===== config.mk =====
export PLATFORM = ihp-sg13g2
export DESIGN_NAME = fibo_gen_param
export DESIGN_NICKNAME = d
export VERILOG_FILES = /design/src/rtl/fibo_gen_param_pkg.sv /design/src/rtl/fibo_step.sv /design/src/rtl/fibo_gen_param.sv
export SDC_FILE = /design/constraint.sdc
export NUM_CORES = 1
export LEC_CHECK = 0
export BUFFER_PORTS_ARGS = -buffer_cell sg13g2_buf_1
export CAP_MARGIN = 10
export CORE_ASPECT_RATIO = 0.75
export CORE_MARGIN = 20
export CORE_UTILIZATION = 50
export DETAILED_ROUTE_END_ITERATION = 7
export PLACE_DENSITY = 0.71
export RECOVER_POWER = 100
export SYNTH_ARGS = -nofsm -noshare
export SYNTH_HDL_FRONTEND = slang
export SYNTH_SLANG_ARGS = --single-unit
export TNS_END_PERCENT = 1

===== constraint.sdc =====
create_clock -name clk -period 3.2 [get_ports clk]
set_input_delay 0.48 -clock clk [delete_from_list [all_inputs] [get_ports clk]]
set_output_delay 0.48 -clock clk [all_outputs]
set_load 0.02 [all_outputs]

===== src/rtl/fibo_gen_param_pkg.sv =====
// -----------------------------------------------------------------------------
// fibo_gen_param_pkg
// Purpose : shared FSM state encoding and default widths for the Fibonacci
//           stream generator (fibo_gen_param) and its datapath (fibo_step).
// Contents: FIBO_WIDTH_DEF / FIBO_CNT_W_DEF default widths, fibo_state_e.
// -----------------------------------------------------------------------------
package fibo_gen_param_pkg;

    localparam int unsigned FIBO_WIDTH_DEF = 8;
    localparam int unsigned FIBO_CNT_W_DEF = 8;

    typedef enum logic [1:0] {
        ST_IDLE = 2'd0,
        ST_RUN  = 2'd1,
        ST_DONE = 2'd2
    } fibo_state_e;

endpackage : fibo_gen_param_pkg


===== src/rtl/fibo_step.sv =====
// -----------------------------------------------------------------------------
// fibo_step
// Purpose : WIDTH+1-bit a/b register pair with adder. Bit WIDTH of each
//           register is a sticky overflow marker that propagates forward.
// Ports   : clk, reset   - clock, async active-high reset (a=b=0)
//           load         - capture seed_a/seed_b (priority over adv)
//           adv          - advance one term: a<=b, b<=a+b
//           seed_a/b     - seeds, WIDTH bits
//           a, b         - current/next term incl. sticky overflow bit
// -----------------------------------------------------------------------------
module fibo_step
    import fibo_gen_param_pkg::*;
#(
    parameter int unsigned WIDTH = FIBO_WIDTH_DEF
) (
    input  logic             clk,
    input  logic             reset,
    input  logic             load,
    input  logic             adv,
    input  logic [WIDTH-1:0] seed_a,
    input  logic [WIDTH-1:0] seed_b,
    output logic [WIDTH:0]   a,
    output logic [WIDTH:0]   b
);

    logic [WIDTH:0] a_q, a_d;
    logic [WIDTH:0] b_q, b_d;
    logic [WIDTH:0] sum_c;

    // Next-state: carry out of the low WIDTH bits ORed with both sticky bits
    always_comb begin
        sum_c = {1'b0, a_q[WIDTH-1:0]} + {1'b0, b_q[WIDTH-1:0]};
        a_d   = a_q;
        b_d   = b_q;
        if (load) begin
            a_d = {1'b0, seed_a};
            b_d = {1'b0, seed_b};
        end else if (adv) begin
            a_d = b_q;
            b_d = {sum_c[WIDTH] | a_q[WIDTH] | b_q[WIDTH], sum_c[WIDTH-1:0]};
        end
    end

    always_ff @(posedge clk or posedge reset) begin
        if (reset) begin
            a_q <= '0;
            b_q <= '0;
        end else begin
            a_q <= a_d;
            b_q <= b_d;
        end
    end

    assign a = a_q;
    assign b = b_q;

endmodule : fibo_step


===== src/rtl/fibo_gen_param.sv =====
// -----------------------------------------------------------------------------
// fibo_gen_param
// Purpose : bounded Fibonacci term generator on a valid/ready stream with
//           start/done control and clean termination on WIDTH-bit overflow.
// Config  : `define FIBO_SEED_LOAD_EN adds seed_a/seed_b ports captured on the
//           accepted start; otherwise seeds are fixed at 0/1.
// Ports   : clk, reset (async, active-high)
//           start, num_terms       - run request (IDLE only, num_terms != 0)
//           seed_a, seed_b         - optional seeds
//           out_ready              - consumer ready
//           fibo_series/fibo_valid - current term and its valid
//           term_idx               - 0-based index of current term
//           busy, done, overflow   - RUN flag, end pulse, sticky overflow
// -----------------------------------------------------------------------------
module fibo_gen_param
    import fibo_gen_param_pkg::*;
#(
    parameter int unsigned WIDTH = FIBO_WIDTH_DEF,
    parameter int unsigned CNT_W = FIBO_CNT_W_DEF
) (
    input  logic             clk,
    input  logic             reset,
    input  logic             start,
    input  logic [CNT_W-1:0] num_terms,
`ifdef FIBO_SEED_LOAD_EN
    input  logic [WIDTH-1:0] seed_a,
    input  logic [WIDTH-1:0] seed_b,
`endif
    input  logic             out_ready,
    output logic [WIDTH-1:0] fibo_series,
    output logic             fibo_valid,
    output logic [CNT_W-1:0] term_idx,
    output logic             busy,
    output logic             done,
    output logic             overflow
);

    fibo_state_e      state_q;
    logic [CNT_W-1:0] num_terms_q;
    logic [CNT_W-1:0] term_idx_q;
    logic             fibo_valid_q;
    logic             busy_q;
    logic             done_q;
    logic             overflow_q;

    logic [WIDTH-1:0] seed_a_c;
    logic [WIDTH-1:0] seed_b_c;
    logic [WIDTH:0]   a_c;
    logic [WIDTH:0]   b_c;
    logic             start_acc_c;
    logic             beat_c;
    logic             last_c;
    logic             unused_a_top_c;

`ifdef FIBO_SEED_LOAD_EN
    assign seed_a_c = seed_a;
    assign seed_b_c = seed_b;
`else
    assign seed_a_c = '0;
    assign seed_b_c = WIDTH'(1);
`endif

    assign start_acc_c    = (state_q == ST_IDLE) && start && (num_terms != '0);
    assign beat_c         = fibo_valid_q && out_ready;
    assign last_c         = (term_idx_q == (num_terms_q - CNT_W'(1)));
    // Overflow is decided from b before the advance, so a[WIDTH] is never read
    assign unused_a_top_c = a_c[WIDTH];

    fibo_step #(
        .WIDTH (WIDTH)
    ) u_step (
        .clk    (clk),
        .reset  (reset),
        .load   (start_acc_c),
        .adv    (beat_c),
        .seed_a (seed_a_c),
        .seed_b (seed_b_c),
        .a      (a_c),
        .b      (b_c)
    );

    // Control FSM; an accepted beat whose successor (b) carries the sticky
    // overflow bit ends the run before that term is ever presented
    always_ff @(posedge clk or posedge reset) begin
        if (reset) begin
            state_q      <= ST_IDLE;
            num_terms_q  <= '0;
            term_idx_q   <= '0;
            fibo_valid_q <= 1'b0;
            busy_q       <= 1'b0;
            done_q       <= 1'b0;
            overflow_q   <= 1'b0;
        end else begin
            case (state_q)
                ST_IDLE: begin
                    if (start_acc_c) begin
                        state_q      <= ST_RUN;
                        num_terms_q  <= num_terms;
                        term_idx_q   <= '0;
                        overflow_q   <= 1'b0;
                        fibo_valid_q <= 1'b1;
                        busy_q       <= 1'b1;
                    end
                end
                ST_RUN: begin
                    if (beat_c) begin
                        if (last_c || b_c[WIDTH]) begin
                            state_q      <= ST_DONE;
                            fibo_valid_q <= 1'b0;
                            busy_q       <= 1'b0;
                            done_q       <= 1'b1;
                            overflow_q   <= ~last_c;
                        end else begin
                            term_idx_q <= term_idx_q + CNT_W'(1);
                        end
                    end
                end
                ST_DONE: begin
                    state_q <= ST_IDLE;
                    done_q  <= 1'b0;
                end
                default: begin
                    state_q      <= ST_IDLE;
                    fibo_valid_q <= 1'b0;
                    busy_q       <= 1'b0;
                    done_q       <= 1'b0;
                end
            endcase
        end
    end

    assign fibo_series = a_c[WIDTH-1:0];
    assign fibo_valid  = fibo_valid_q;
    assign term_idx    = term_idx_q;
    assign busy        = busy_q;
    assign done        = done_q;
    assign overflow    = overflow_q;

endmodule : fibo_gen_param


# Word level (Yosys, flattened, before mapping)
# Cells that the tools add are included.
dict set report word_totals {
  ff_bits 39
  input_bits 12
  out_inout_bits 20
  elab_cells 60
}
dict set report classes {
  addsub 3
  eq_ne 7
  muxes 23
  bitwise 5
  n_reduce_logical 14
}
# cell count
set ops {}
lappend ops {{$mux W9} 4}
lappend ops {{$mux W8} 3}
lappend ops {{$pmux W8 S2} 1}
lappend ops {{$reduce_and A4 Y1} 3}
lappend ops {{$add A8 B8 Y9} 1}
lappend ops {{$add A8 B1 Y8 const B} 1}
lappend ops {{$eq A8 B8 Y1} 1}
lappend ops {{$mux W1} 8}
lappend ops {{$ne A2 B2 Y1 const B} 4}
lappend ops {{$reduce_bool A8 Y1} 1}
lappend ops {{$sub A8 B1 Y8 const B} 1}
lappend ops {{$mux W2} 3}
lappend ops {{$reduce_and A3 Y1} 2}
lappend ops {{$pmux W1 S2} 2}
lappend ops {{$pmux W2 S2} 1}
lappend ops {{$reduce_bool A2 Y1} 2}
lappend ops {{$logic_and A1 B1 Y1} 3}
lappend ops {{$not A1 Y1} 3}
lappend ops {{$pmux W1 S3} 1}
lappend ops {{$eq A2 B1 Y1 const B} 1}
lappend ops {{$eq A2 B2 Y1 const B} 1}
lappend ops {{$logic_not A2 Y1} 1}
lappend ops {{$or A1 B1 Y1} 2}
lappend ops {{$reduce_and A2 Y1} 1}
lappend ops {{$logic_or A1 B1 Y1} 1}

# Logic depth before layout (Yosys ltp)
# Gate-level depths: netlist of run 1.
dict set report logic_depth {
  depth_word 6
  mapped_depth 8
  depth_no_buf 8
}

# Modules after synthesis
# Synthesis of run 1 repeated with hierarchy kept, for this count alone.
dict set report unflattened {
  hier_cells 295
  hier_area_um2 4377.9
}
# mod n_inst cells_each area_each_um2 seq_area_each_um2
set modules_own_cells {}
lappend modules_own_cells {fibo_gen_param 1 146 2269.6 1028.8}
lappend modules_own_cells {fibo_step 1 149 2108.3 881.8}

# Worst setup path before layout of run 1
# OpenSTA, ideal clock, no wires.
dict set report synth_timing {
  path_type {input to register}
  startpoint {input port num_terms[1]}
  endpoint {register term_idx_q[4], in the netlist term_idx[4]}
  setup_time_ns 0.117
  arrival_ns 1.401
  t_required_ns 3.083
  setup_slack_ns 1.682
  path_stages 8
  path_buffers 0
  path_cell_list {nor4_2 -> a21oi_2 -> o21ai_1 -> nand3b_1 -> o21ai_1 -> o21ai_1 -> xnor2_1 -> and2_1}
}
dict set report synth_via {
  elab_chain_len 4
}
# element line
set synth_lines {}
lappend synth_lines {{from (decl)} fibo_gen_param.sv:24} ;# input logic [CNT_W-1:0] num_terms,
lappend synth_lines {{$reduce_bool A8 Y1} fibo_gen_param.sv:63} ;# assign start_acc_c = (state_q == ST_IDLE) && start && (num_terms != '0);
lappend synth_lines {{$logic_and A1 B1 Y1} fibo_gen_param.sv:63}
lappend synth_lines {{$ne A2 B2 Y1 (no line)} -}
lappend synth_lines {{$reduce_and A4 Y1 (no line)} -}
lappend synth_lines {{to (signal assigned)} fibo_gen_param.sv:114} ;# term_idx_q <= term_idx_q + CNT_W'(1);
lappend synth_lines {{to (decl)} fibo_gen_param.sv:40} ;# logic [CNT_W-1:0] term_idx_q;
# Every way passes these cells.
# A chain may end at the register's enable or synchronous reset.

# Worst setup path in the final report of run 1
dict set report layout_timing {
  startpoint {register num_terms_q[1]}
  endpoint {register term_idx_q[7], in the netlist term_idx[7]}
}
dict set report layout_via {
  elab_chain_len 5
}
# element line
set layout_lines {}
lappend layout_lines {{from (decl)} fibo_gen_param.sv:39} ;# logic [CNT_W-1:0] num_terms_q;
lappend layout_lines {{from (signal assigned)} fibo_gen_param.sv:98} ;# num_terms_q <= num_terms;
lappend layout_lines {{$sub A8 B1 Y8} fibo_gen_param.sv:65} ;# assign last_c = (term_idx_q == (num_terms_q - CNT_W'(1)));
lappend layout_lines {{$eq A8 B8 Y1} fibo_gen_param.sv:65}
lappend layout_lines {{$logic_or A1 B1 Y1} fibo_gen_param.sv:107} ;# if (last_c || b_c[WIDTH]) begin
lappend layout_lines {{$ne A2 B2 Y1 (no line)} -}
lappend layout_lines {{$reduce_and A4 Y1 (no line)} -}
# Every way passes these cells.

==> run metrics, run 1 <==
Metal3 Use GR=about a tenth; most used cell, CP=o21ai_1; Yosys Warn Count=1; Net Count, Synth=281; Slew @ Worst Pin=roughly 0.36 ns; commonest non-fill, non-tap cell in the layout=buf_1; worst hold slack=around 0.28 ns; r2r startpoint=num_terms_q[1]$_DFFE_PP0P_; RSZ-0062 raised after global routing=false; maximum buffer depth of the clock tree=2; Die Ht=between 100 and 150 um; Area after DPL=4380 um^2; CP endpoint kind=register; Crit Path Max Fanout=5; residual DRC count=0; Post-Route Setup TNS=0 ns; Tot GR Track Use=just over 6%; Final Hold Fails=0; Worst Setup SP=num_terms_q[1]$_DFFE_PP0P_; area of the multi-input gates=~2000 um^2; hpwl dp=between 5000 and 6000 um; fin. max-slew vios=0; # Taps=0; Reg area=between 1500 and 2000 um^2; CP delay by family, top=simple AND/OR/NAND/NOR gates; fraction of layout cells with a size suffix above 1=3.85%; core area=~7900 um^2; Top Ports=32; Root Buffer=buf_4; pins over their fanout limit=0; register area share after synthesis=46.1%; Tot Pwr=between 1 and 1.5 mW; Die Wd=145 um; Hold Startpoint=overflow$_DFFE_PP0P_; Synth Instances=roughly 270; hold endpoint=overflow$_DFFE_PP0P_; Metal2 usage=between 10 and 15%; Final min period=1.79 ns; CTS resizes=0; # Max-Cap Violations=0; # port buffers=31; endpoints failing setup=0; largest net degree at the start of global routing=9; ant diodes=0; vias in the first global route=2,009; synthesized area=around 4100 um^2; placed insts=302; Hold Buf Count CTS=0; Power Density=around 300 nW/um^2; First-pass DRT Iterations=4; worst skew pair latency=approximately 0.22 ns; Routed WL per cell=23.5 um; Req. time, crit path=between 3 and 4 ns; fin crit share=between 50 and 60%; leak pwr=231 nW; Hold/Removal Path Class=reg -> reg; Post-DRT Antenna Nets=0; crit path DAT=1.89 ns; Bufs and invs on worst path=0; DR vias/cell=5.99; busiest grt layer=Metal2; reg2reg end=term_idx[7]$_DFFE_PP0P_; Initial Util=a little over half; clk sinks=39; FF-to-FF setup slack=about 1.4 ns; Setup Buffers After CTS=0; Nets=about 330; initial antenna violation count=0; Synth cell types=32; die area=17,200 um^2; Synth Area per Inst=about 15 um^2; clk_skew=approximately 0.0057 ns; WHS Path Cells=2; grt total ovfl=0; cell depth of the worst flop-to-flop path=8; Final Instance Area=around 4500 um^2; maximum vdd drop=3.21 mV; Rel. slew slack=a little under nine tenths; first-pass GRT wire length=roughly 12,000 um; detailed-route via count=~1,900; CTS tree=done; starting DRC count in detailed routing=83; worst path cell trace=nor4_1 -> xor2_1 -> a221oi_1 -> nand3b_1 -> o21ai_1 -> nor2_1 -> or4_1 -> o21ai_1; Crit Path Class=reg -> reg; Global Route Metal4 Usage=less than 1%; final WL=approximately 7300 um; fill count=between 400 and 500; status=finished clean; FP Rows=20; f_max=around 560 MHz; CTS clk-pin slew, worst paths=roughly 0.040 ns; Non-Filler Instances=between 300 and 400; most frequent cells in the layout=buf_1 (48), nand2_1 (39), dfrbpq_1 (39); CP max-delay cell=nor4_1; GPL Wtd Cong=~0.52; Slowest Stage Delay on Critical Path=approximately 0.35 ns; CTS H-tree lvls=3; CTS Buf Count=9; Seq cells post-synth=39; synthesis-to-finish area growth=7.97%; CP Launch Type=register
## worst min-delay path, delay by kind of cell (launching register included)
family / cells / cell delay (ns)
AO/OA/AOI/OAI: 2 / 0.07
flip-flops: 1 / 0.18
## flip-flops by register name (all words and copies together), names as in the netlist
signal / flops
num_terms_q: 8
term_idx: 8
u_step.a: 9
overflow: 1
done: 1
state_q: 2
u_step.b: 9
busy: 1
## metrics by stage
stage | util (%) | setup WS (ns)
after CTS | 57.1 | 1.55
final | 56.5 | 1.41
after detailed placement | 55.4 | 1.40
after global routing | 56.5 | 1.24
after floorplan | - | 1.68
after global placement | 55.4 | 1.46
## logic make-up (layout without fill, tap and decap cells)
group | after synthesis | after routing | synth area share [%]
multiplexers | 10 | 10 | 4.42
buffers and inverters | 27 | 70 | 4.21
XOR/XNOR | 20 | 20 | 7.01
AO/OA/AOI/OAI | 50 | 50 | 11.9
flip-flops | 39 | 39 | 46.1
AND/OR/NAND/NOR | 123 | 123 | 26.3
## report_power, final
group | switching [mW] | total [mW] | internal (mW)
registers | 0.0632 | 0.834 | 0.770
logic | 0.156 | 0.299 | 0.143
clock network | 0.111 | 0.216 | 0.104
## final cells by class
cell class | instances | share of cell area [%]
clock buffers | 9 | 2.92
multi-input cells | 203 | 45.0
clock inverters | 1 | 0.122
flip-flops and latches | 39 | 42.7
repair buffers | 48 | 7.79
inverters | 12 | 1.46
## how the worst max path moves through the flow
| stage | slack (ns) | endpoint | depth (start not counted) |
|---|---|---|---|
| 3_5_place_dp | 1.40 | term_idx[4]$_DFFE_PP0P_ | 9 |
| 6_report | 1.41 | term_idx[7]$_DFFE_PP0P_ | 8 |
| 2_1_floorplan | 1.68 | term_idx[4]$_DFFE_PP0P_ | 8 |
| 3_3_place_gp | 1.46 | term_idx[4]$_DFFE_PP0P_ | 9 |
| 4_1_cts | 1.55 | busy$_DFFE_PP0P_ | 8 |
| 5_1_grt | 1.24 | busy$_DFFE_PP0P_ | 8 |
## routing by layer
metal,share of wire [%],routed length [um]
Metal5,0,0
Metal4,2.6,192
Metal3,48,3500
Metal2,50,3630
## synth_stat cells
library cell	n	area [um^2]
a21oi_2	3	43.5
nand4_1	1	10.9
nor2_1	29	210
nand3b_1	3	38.1
dfrbpq_1	39	1910
and2_1	10	90.7
nor2_2	1	10.9
a21oi_1	21	191
mux2_1	9	163
nor2b_1	7	63.5
nor4_1	1	10.9
and4_1	1	14.5
nand2_1	39	283
or2_1	2	18.1
or3_1	2	25.4
mux2_2	1	20.0
inv_1	12	65.3
xnor2_1	12	174
or4_1	2	29.0
a22oi_1	2	21.7
nand3_1	8	72.6
nand2b_2	1	14.5
o21ai_1	20	181
buf_1	15	109
xor2_1	8	116
nand2b_1	5	45.4
nor3_1	4	36.3
a21o_1	1	12.7
a221oi_1	3	43.5
nor2b_2	1	12.7
and3_1	3	38.1
nor4_2	3	65.3
No activity file was read; power rests on OpenSTA's default activity.
==> run 2: changes to the inputs <==
PLACE_DENSITY = 0.74   (was 0.71)
clock period = 1.5 ns   (was 3.2 ns; I/O delays follow)
==> run 2 against run 1 <==
The run now ends with setup timing unresolved. First-iteration DRC count rose by 7.2%. Sequential cell count unchanged. Die area unchanged. Final area rose by 4.5%. Wire length grew 2.8%. Largest power group unchanged.
==> run metrics, run 2 (synthesis results as in run 1) <==
final core utilization=roughly three fifths; Power Density=roughly 630 nW/um^2; Routed WL per cell=about 23 um; most frequent cells in the layout=buf_1 (65), nand2_1 (39), dfrbpq_1 (37); Die Ht=between 100 and 150 um; WHS Path Cells=3; P_sw=between 0.7 and 0.8 mW; Hold Startpoint=num_terms[4]; final WL=7530 um; ant diodes=0; synthesis-to-finish area growth=12.8%; CP Launch Type=register; internal power=approximately 2.2 mW; CTS tree=done; FP Rows=20; failing checks=setup timing; Final min period=between 1.5 and 2 ns; leak pwr=approximately 220 nW; Req. time, crit path=1.62 ns; Rel. slew slack=about nine tenths; core area=between 7000 and 8000 um^2; most used cell, CP=o21ai_1; CTS H-tree lvls=3; Hold Buf Count CTS=0; # port buffers=31; Post-DRT Antenna Nets=0; RSZ-0062 raised after global routing=true; f_max=between 600 and 700 MHz; DP Worst Slack=-0.0314 ns; FF-to-FF setup slack=-0.04 ns; worst path cell trace=nor4_2 -> xor2_1 -> a221oi_1 -> nand3b_1 -> o21ai_1 -> buf_1 -> o21ai_1 -> xnor2_1 -> and2_1; detailed-route via count=1,980; biggest regs=u_step.a: 9 flops, u_step.b: 9 flops; # Taps=0; reg2reg end=term_idx[4]$_DFFE_PP0P_; cell depth of the worst flop-to-flop path=9; GPL Wtd Cong=between 0.5 and 0.6; CP max-delay cell=a221oi_1; Crit Path Max Fanout=4; fraction of layout cells with a size suffix above 1=approximately 7.9%; pins over their fanout limit=0; commonest non-fill, non-tap cell in the layout=buf_1; Slowest Stage Delay on Critical Path=~0.26 ns; worst skew pair latency=0.24 ns; worst hold slack=~0.18 ns; hold endpoint=num_terms_q[4]$_DFFE_PP0P_; residual DRC count=0; starting DRC count in detailed routing=between 80 and 90; initial antenna violation count=0; Initial Util=between 50% and 60%; endpoints failing setup=4; Die Wd=roughly 150 um; Flop pwr share=about 60%; Tot Pwr=a little under 3 mW; DR vias/cell=about 6; clk sinks=39; Switching Share=about a quarter; vias in the first global route=2,084; fin. max-slew vios=0; Final Hold Fails=0; maximum vdd drop=~5.6 mV; Post-Route Setup TNS=-0.0696 ns; clock group share of total power=between 10% and 20%; Top Ports=32; maximum buffer depth of the clock tree=2; hpwl dp=approximately 5700 um; Root Buffer=buf_4; grt total ovfl=0; Setup WS post-layout=-0.0414 ns; Hold/Removal Path Class=in -> reg; r2r startpoint=num_terms_q[0]$_DFFE_PP0P_; largest net degree at the start of global routing=9; Slew @ Worst Pin=between 0.2 and 0.3 ns; crit path DAT=1.66 ns; clk_skew=~0.0058 ns; CTS Buf Count=9; Combinational Power Share=roughly 24%; fin crit share=103%; status=finished, violations left; # Max-Cap Violations=0; die area=between 15,000 and 20,000 um^2; first-pass GRT wire length=around 12,000 um; Tot GR Track Use=roughly 6.3%; Crit Path Class=reg -> reg; Nets=roughly 340; CTS clk-pin slew, worst paths=around 0.04 ns; CP endpoint kind=register; First-pass DRT Iterations=4
## run 2: cell type report
cell class,instances,area [um^2]
clock buffer,9,131
clock inverter,1,5.44
fill,436,3240
inverter,12,65.3
multi-input combinational,203,2080
sequential,39,1910
timing repair buffer,66,481
## run 2: how the worst max path moves through the flow
stage                                   end  cells past startpoint  slack [ns]                       start
floorplan           term_idx[7]$_DFFE_PP0P_                      8        0.19  num_terms_q[2]$_DFFE_PP0P_
global placement    term_idx[4]$_DFFE_PP0P_                      9        0.02                num_terms[1]
detailed placement  term_idx[2]$_DFFE_PP0P_                     10       -0.03                num_terms[2]
CTS                 term_idx[5]$_DFFE_PP0P_                      8        0.02  num_terms_q[1]$_DFFE_PP0P_
global route        term_idx[4]$_DFFE_PP0P_                      9       -0.08  num_terms_q[0]$_DFFE_PP0P_
finish              term_idx[4]$_DFFE_PP0P_                      9       -0.04  num_terms_q[0]$_DFFE_PP0P_
## run 2: routing by layer
| layer | wire, um | up-vias | track usage [%] |
|---|---|---|---|
| Metal1 | - | 1054 | - |
| Metal2 | 3600 | 897 | 14.5 |
| Metal3 | 3830 | 29 | 11.1 |
| Metal4 | 93 | 0 | 0 |
| Metal5 | 0 | - | 0 |
## run 2: stage by stage
| step | instance area [um^2] | std cells |
|---|---|---|
| global placement | 4450 | 311 |
| global route | 4670 | 330 |
| detailed placement | 4450 | 311 |
| floorplan | 4140 | 269 |
| finish | 4670 | 330 |
| CTS | 4580 | 321 |
## run 2: critical path: cells and delay by family, from the launching register on
kind	cells	cell delay [ns]
buffers and inverters	1	0.13
XOR/XNOR	2	0.20
AND/OR/NAND/NOR	3	0.46
AO/OA/AOI/OAI	3	0.44
flip-flops	1	0.19
## run 2: timing repair
item,CTS,global route
setup buffers,0,9
endpoints found under the hold margin,0,0
resized for setup,0,7
endpoints found under the setup margin,0,12
## run 2: power by group through the flow
stage          sequential (mW)  clock [mW]  combinational [mW]
6_report                  1.76       0.463               0.711
5_1_grt                   1.78       0.517               0.768
4_1_cts                   1.76       0.467               0.700
3_5_place_dp              1.78           0               0.696
3_3_place_gp              1.77           0               0.689
2_1_floorplan             1.82           0               0.445
==> run 3: changes to the inputs <==
CORE_MARGIN = unset   (was 20)
CORE_UTILIZATION = 41   (was 50)
PLACE_DENSITY = 0.62   (was 0.74)
==> run 3 against run 2 <==
The flow still finishes with violations (setup timing). Via count shrank 0.25%. Setup slack gained 0.019 ns. Final cell count grew 1.8%. Non-clock buffer count grew 6. Count of clock-buffer cells in the layout is the same. Wire length grew 2.8%. Sequential power is essentially flat. Sequential cell count is the same. Clock skew grew 0.0014 ns. Die area grew 6.9%.
==> run metrics, run 3 (synthesis results as in run 1) <==
maximum buffer depth of the clock tree=2; failing checks=setup timing; hpwl dp=5930 um; First-pass DRT Iterations=4; Area after DPL=approximately 4500 um^2; core area=9620 um^2; Req. time, crit path=around 1.6 ns; # Taps=0; CP max-delay cell=nor4_2; Metal4 wire len=~140 um; synthesis-to-finish area growth=13.8%; Final Hold Fails=0; leak pwr=between 300 and 400 nW; Slowest Stage Delay on Critical Path=0.20 ns; Crit Path Class=reg -> reg; fin crit share=101%; maximum vdd drop=between 10 and 15 mV; worst path cell trace=nor4_2 -> buf_1 -> and4_1 -> a221oi_1 -> buf_2 -> nand3b_1 -> o21ai_1 -> buf_1 -> o21ai_1 -> xnor2_1 -> and2_1; most frequent cells in the layout=buf_1 (69), nand2_1 (38), dfrbpq_1 (37); Post-Route Setup TNS=-0.0630 ns; Die Ht=122 um; Routed WL per cell=23.0 um; crit path DAT=1.63 ns; CTS H-tree lvls=3; Tot Pwr=around 3.0 mW; final WL=just under 8000 um; Initial Util=between 40% and 50%; die area=about 18,000 um^2; Nets=roughly 350; CTS clk-pin slew, worst paths=roughly 0.05 ns; GPL Wtd Cong=0.483; status=finished, violations left; Die Wd=151 um; CP endpoint kind=register; Final Instance Area=around 4700 um^2; Crit Path Max Fanout=4; # port buffers=31; grt total ovfl=0; endpoints failing setup=5; Post-DRT Antenna Nets=0; biggest regs=u_step.a: 9 flops, u_step.b: 9 flops; Final min period=around 1.5 ns; Metal3 Routed Length=slightly below 4000 um; Power Density=627 nW/um^2; detailed-route via count=slightly below 2,000; RSZ-0062 raised after global routing=true; Tot GR Track Use=between 6 and 7%; Top Ports=32; f_max=approximately 660 MHz; FP Rows=22; clk sinks=39; Slew @ Worst Pin=0.254 ns; worst hold slack=~0.18 ns; fin. max-slew vios=0; routed length on Metal2=3740 um; CTS tree=done; Root Buffer=buf_4; commonest non-fill, non-tap cell in the layout=buf_1; Hold/Removal Path Class=in -> reg; CP Launch Type=register; Setup WS post-layout=-0.0221 ns; first-pass GRT wire length=12,600 um; Hold Buf Count CTS=0; ant diodes=0; vias in the first global route=2,115; Rel. slew slack=between 80% and 90%; pins over their fanout limit=0; initial antenna violation count=0; DR vias/cell=between 5 and 6; clk_skew=~0.007 ns; fraction of layout cells with a size suffix above 1=between 7 and 8%; starting DRC count in detailed routing=a little over 90; largest net degree at the start of global routing=9; worst skew pair latency=0.23 ns; # Max-Cap Violations=0; CTS Buf Count=9; residual DRC count=0
## run 3: what timing repair did
item	4_1_cts	5_1_grt
gates cloned	0	0
gates resized for setup	3	3
endpoints found under the setup margin	3	14
pin swaps	9	10
setup buffers	7	1
## run 3: worst max-delay path, delay by kind of cell, from the launching register on
kind,cells,cell delay [ns]
AOI/OAI and AO/OA,3,0.28
xor gates and xnor gates,1,0.11
buffers and inverters,3,0.33
DFF,1,0.19
and+or+nand+nor,4,0.49
## run 3: final cells by class
cell class,count,area (um^2)
Clock inverter,1,5.44
Fill cell,585,4900
Multi-Input combinational cell,203,2070
Clock buffer,9,131
Sequential cell,39,1910
Timing Repair Buffer,72,533
Inverter,12,65.3
## run 3: path summary, 6_finish.rpt
kind                                             from                          to  slack, ns  depth (start not counted)
max reg2reg                num_terms_q[1]$_DFFE_PP0P_     term_idx[4]$_DFFE_PP0P_      -0.02                         11
max in group asynchronous                       reset     u_step.b[4]$_DFFE_PP0P_       0.75                          4
max                        num_terms_q[1]$_DFFE_PP0P_     term_idx[4]$_DFFE_PP0P_      -0.02                         11
min reg2reg                      overflow$_DFFE_PP0P_        overflow$_DFFE_PP0P_       0.30                          2
min in group asynchronous                       reset     u_step.a[1]$_DFFE_PP0P_       0.31                          2
min                                      num_terms[4]  num_terms_q[4]$_DFFE_PP0P_       0.18                          3
## run 3: where the power goes
group          internal, mW  switching (mW)  total [mW]
Sequential             1.65           0.114        1.76
Combinational         0.354           0.380       0.734
Clock                 0.222           0.241       0.463
## run 3: through the flow
| step | std cells | worst slack, ns | utilization (%) |
|---|---|---|---|
| after floorplan | 269 | 0.191 | - |
| after global placement | 318 | 0.0112 | 47.0 |
| after detailed placement | 318 | -0.0205 | 47.0 |
| after CTS | 335 | -0.0280 | 49.1 |
| after global routing | 336 | -0.160 | 49.0 |
| final | 336 | -0.0221 | 49.0 |
## run 3: layer usage
| metal | GRT usage, % | part of all wire (%) | vias to the layer above |
|---|---|---|---|
| Metal2 | 13.5 | 48 | 880 |
| Metal1 | - | - | 1067 |
| Metal3 | 11.3 | 50 | 28 |
| Metal4 | 0 | 1.8 | 0 |
| Metal5 | 0 | 0 | - |
